**src/rtl/sign_narrower_16in_8out.sv**
```systemverilog
`default_nettype none
// ============================================================================
// Module   : sign_narrower_16in_8out
// Function : Serialises 16-bit words onto an 8-bit bus, sending sign-extendable
//            words as a single tagged short byte and others as high/low bytes.
// Revision : 1.0 - initial release
// ============================================================================
module sign_narrower_16in_8out #(
    parameter int ENABLE_NARROW = 1,
    parameter int COUNT_WIDTH   = 16
) (
    input  logic                   clk,
    input  logic                   rst,
    input  logic [15:0]            word_in,
    input  logic                   word_valid,
    output logic                   word_ready,
    output logic [7:0]             byte_out,
    output logic                   byte_valid,
    input  logic                   byte_ready,
    output logic                   byte_short,
    output logic                   byte_last,
    output logic [COUNT_WIDTH-1:0] short_count
);

    localparam logic [COUNT_WIDTH-1:0] c_count_max = '1;

    typedef enum logic [1:0] {
        ST_IDLE  = 2'd0,
        ST_SHORT = 2'd1,
        ST_HIGH  = 2'd2,
        ST_LOW   = 2'd3
    } state_t;

    state_t                   r_state;
    state_t                   w_state_nxt;
    logic [15:0]              r_hold;
    logic [COUNT_WIDTH-1:0]   r_short_count;
    logic                     w_accept;
    logic                     w_is_short;
    logic                     w_short_done;

    // word_ready is masked by rst so nothing is accepted during reset
    assign word_ready   = (r_state == ST_IDLE) && !rst;
    assign w_accept     = word_valid && word_ready;
    assign w_is_short   = (ENABLE_NARROW != 0) && (word_in[15:8] == {8{word_in[7]}});
    assign w_short_done = (r_state == ST_SHORT) && byte_ready;

    always_comb begin
        w_state_nxt = r_state;
        case (r_state)
            ST_IDLE:  if (w_accept)   w_state_nxt = w_is_short ? ST_SHORT : ST_HIGH;
            ST_SHORT: if (byte_ready) w_state_nxt = ST_IDLE;
            ST_HIGH:  if (byte_ready) w_state_nxt = ST_LOW;
            ST_LOW:   if (byte_ready) w_state_nxt = ST_IDLE;
            default:                  w_state_nxt = ST_IDLE;
        endcase
    end

    always_ff @(posedge clk) begin
        if (rst) begin
            r_state       <= ST_IDLE;
            r_hold        <= 16'h0000;
            r_short_count <= '0;
        end else begin
            r_state <= w_state_nxt;
            if (w_accept) begin
                r_hold <= word_in;
            end
            if (w_short_done && (r_short_count != c_count_max)) begin
                r_short_count <= r_short_count + 1'b1;
            end
        end
    end

    // Outputs decode purely from state and hold, never from the handshakes
    always_comb begin
        byte_out   = 8'h00;
        byte_valid = 1'b0;
        byte_short = 1'b0;
        byte_last  = 1'b0;
        case (r_state)
            ST_SHORT: begin
                byte_out   = r_hold[7:0];
                byte_valid = 1'b1;
                byte_short = 1'b1;
                byte_last  = 1'b1;
            end
            ST_HIGH: begin
                byte_out   = r_hold[15:8];
                byte_valid = 1'b1;
            end
            ST_LOW: begin
                byte_out   = r_hold[7:0];
                byte_valid = 1'b1;
                byte_last  = 1'b1;
            end
            default: ;
        endcase
    end

    assign short_count = r_short_count;

endmodule
`default_nettype wire

```
**config.mk**
```make
export PLATFORM = ihp-sg13g2
export DESIGN_NAME = sign_narrower_16in_8out
export DESIGN_NICKNAME = d
export VERILOG_FILES = /design/src/rtl/sign_narrower_16in_8out.sv
export SDC_FILE = /design/constraint.sdc
export NUM_CORES = 1
export LEC_CHECK = 0
export ABC_CLOCK_PERIOD_IN_PS = 1300
export BUFFER_PORTS_ARGS = -buffer_cell sg13g2_buf_2
export CAP_MARGIN = 30
export CORE_UTILIZATION = 36
export CTS_CLUSTER_SIZE = 8
export DETAILED_ROUTE_END_ITERATION = 6
export SETUP_SLACK_MARGIN = 0.4
export SLEW_MARGIN = 20
export SYNTH_ARGS = -nofsm -noshare
export SYNTH_HDL_FRONTEND = slang
export SYNTH_SLANG_ARGS = --single-unit
```
**constraint.sdc**
```tcl
create_clock -name clk -period 1.3 [get_ports clk]
set_input_delay 0.195 -clock clk [delete_from_list [all_inputs] [get_ports clk]]
set_output_delay 0.195 -clock clk [all_outputs]
set_load 0.005 [all_outputs]
```
==> run summary <==
DRC -> 0
Vias -> 1728
num rows -> 25
die width -> 131 um
first-pass GRT wire length -> 11300 um
most used cell along the critical path -> nand4_1
predominant post-synthesis flop cell -> dfrbpq_1
core footprint -> 9070 um^2
Clock Tree Buf Depth -> 2
most area-consuming cells after synthesis -> dfrbpq_1, mux2_1, nor2b_1, nand2_1, a21oi_1
ratio of cells with drive above 1 in the final layout -> 34.6%
post-synthesis cell count -> 200
Layout area overhead -> 46.9%
status -> completed
CP max stage delay -> 0.19 ns
Final Skew -> 0.00659 ns
Routed WL per cell -> 21.4 um
Tap Count -> 0
GRT busiest layer -> Metal2
clk slew on worst S/H paths -> 0.04 ns
Worst path slowest cell -> dfrbpq_2
Setup TNS -> 0 ns
Top-Level Pins -> 48
final std cells w/o fill -> 341
Yosys reg bits -> 34
WP buf/inv -> 2
htree depth -> 3
final wirelength -> 7300 um
Crit Reg-Reg Startpoint -> short_count[2]
Synth Warn # -> 1
Max Freq -> 0.922 GHz
Cell Area, Placed -> 4070 um^2
Max VDD drop -> 3.89 mV
grt ovf -> 0
clock tree root driver cell -> buf_4
Post-Syn Area -> 3340 um^2
final setup fails -> 0
Worst Path Required -> 1.41 ns
crit end category -> register
multi-input logic area -> 1660 um^2
DR vias/cell -> 5.07
Min-Delay Path Class -> in2reg
Post-Route Hold Slack -> 0.155 ns
maxcap violations -> 0
pin count of the biggest net entering global routing -> 9
average size of a mapped cell -> 16.7 um^2
LEAKAGE -> 285 nW
worst reg2reg endpoint -> short_count[12]
pins over their fanout limit -> 0
RSZ-0062 raised after global routing -> yes
FF+latch area -> 1690 um^2
Netlist cell types -> 26
r2r setup slk -> 0.22 ns
hpwl dp -> 5040 um
Commonest cells post-synth -> dfrbpq_1, nand2_1, nor2b_1
initial antenna violation count -> 0
Final Max Tran Viols -> 0
Synth top area share -> 49.9%
sequential element share of the synthesized area -> 49.9%
die area -> 17200 um^2
Worst Hold End -> r_state[0]
Final Net Count -> 356
GR Layer Usage Metal2 -> 16.4%
first drt pass iteration count -> 4
cts bufs inserted -> 9
vias in the first global route -> 1789
GPL Wtd Cong -> 0.504
Die Ht -> 131 um
Hold Crit Depth -> 2
total power -> 2.25 mW
Synth area leader -> dfrbpq_1
PortBufs -> 47
CP Data Arrival Time -> 1.19 ns
family with the most delay on the worst path -> simple AND/OR/NAND/NOR gates
CP Class -> reg2reg
Fillers -> 529
Metal4 Usage GRT -> 0.137%
CP Launch Type -> register
GRT Total Usage -> 5.96%
antenna-violating nets left -> 0
clk sinks -> 34
worst-path cell chain -> nand4_1, buf_4, buf_8, nor4_2, nand4_1, mux2_1
Finished Cell Area -> 4900 um^2
most frequent cell after synthesis -> dfrbpq_1
placed cell count -> 284
Worst Tran Pin Value -> 0.204 ns
worst relative slew slack -> 91.9%
CTS tree -> built
clock latency on the worst-skew pair -> 0.23 ns
Power Density -> 459 nW/um^2
Starting DRT DRC Count -> 79
worst hold start -> byte_ready
Post-CTS Hold Buffers -> 0
FF-to-FF path depth -> 6
Final Hold Fails -> 0
Max FO, Critical Path -> 4
antenna cell count -> 0
final period utilization -> 83.4%
Initial Util -> 36.8%
Final Critical Period -> 1.08 ns
Metal3 usage -> 8.38%
-- registers in the layout (all words and copies together) (netlist names) --
signal	flops
r_hold	16
r_state	2
short_count	16
-- cells by family (layout without fill, tap and decap cells) --
family                 after synthesis  in the layout  share of synthesized area [%]
AOI/OAI and AO/OA                   31             31                           8.70
DFF                                 34             34                           49.9
and+or+nand+nor                     94             94                           26.5
buffers and inverters               20            128                           3.86
other                                1             34                          0.217
muxes                               20             20                           10.9
-- stage by stage --
step                      setup slack, ns  utilization, %
final                               0.216            54.1
after global routing                0.136            54.1
after CTS                           0.253            52.3
after detailed placement           0.0884            44.8
after global placement              0.114            44.8
after floorplan                     0.254               -
-- layer usage --
metal,up-vias,wire length (um)
Metal5,-,0
Metal3,31,2690
Metal2,734,4440
Metal1,963,-
Metal4,0,164
-- where the power goes --
| group | internal [mW] | total (mW) | switching, mW |
|---|---|---|---|
| logic | 0.131 | 0.224 | 0.0926 |
| clock network | 0.276 | 0.540 | 0.264 |
| registers | 1.47 | 1.49 | 0.0157 |
| total | 1.88 | 2.25 | 0.372 |
-- timing repair --
item / 4_1_cts / 5_1_grt
gates resized for setup: 37 / 17
pin swaps: 23 / 19
endpoints found under the hold margin: 0 / 0
endpoints found under the setup margin: 44 / 44
setup buffers: 33 / 8
cloned: 0 / 0
-- area by class of cell --
cell class / count / share of cell area, %
Sequential cell: 34 / 34.5
Clock buffer: 10 / 2.81
Multi-Input combinational cell: 145 / 33.9
Clock inverter: 6 / 0.666
Tie cell: 34 / 5.03
Timing Repair Buffer: 102 / 22.0
Inverter: 10 / 1.11
-- placed cells by master (no fill, tap or decap), types with 2 or more instances in the layout --
cell and count:
nor4_2 3, nor3_2 6, nand2_2 7, and4_1 2, tiehi 34, buf_1 34
buf_8 8, nor3_1 4, dfrbpq_2 14, buf_4 14, or4_1 3, mux2_1 20
buf_2 54, a21oi_1 8, nor2b_1 21, nand3_1 5, or3_1 4, nor2_1 6
nand4_1 4, inv_1 16, a21oi_2 7, dfrbpq_1 20, buf_16 2, nand3b_1 2
nand2_1 18, o21ai_1 14, or2_1 3
-- how the worst max path moves through the flow --
| stage | cells past startpoint | from | to |
|---|---|---|---|
| after floorplan | 4 | short_count[3] | short_count[14] |
| after global placement | 4 | short_count[3] | short_count[14] |
| after detailed placement | 4 | short_count[0] | short_count[14] |
| after CTS | 5 | r_state[0] | byte_out[0] |
| after global routing | 6 | short_count[0] | short_count[12] |
| final | 6 | short_count[2] | short_count[12] |
No activity file was read; power rests on OpenSTA's default activity.
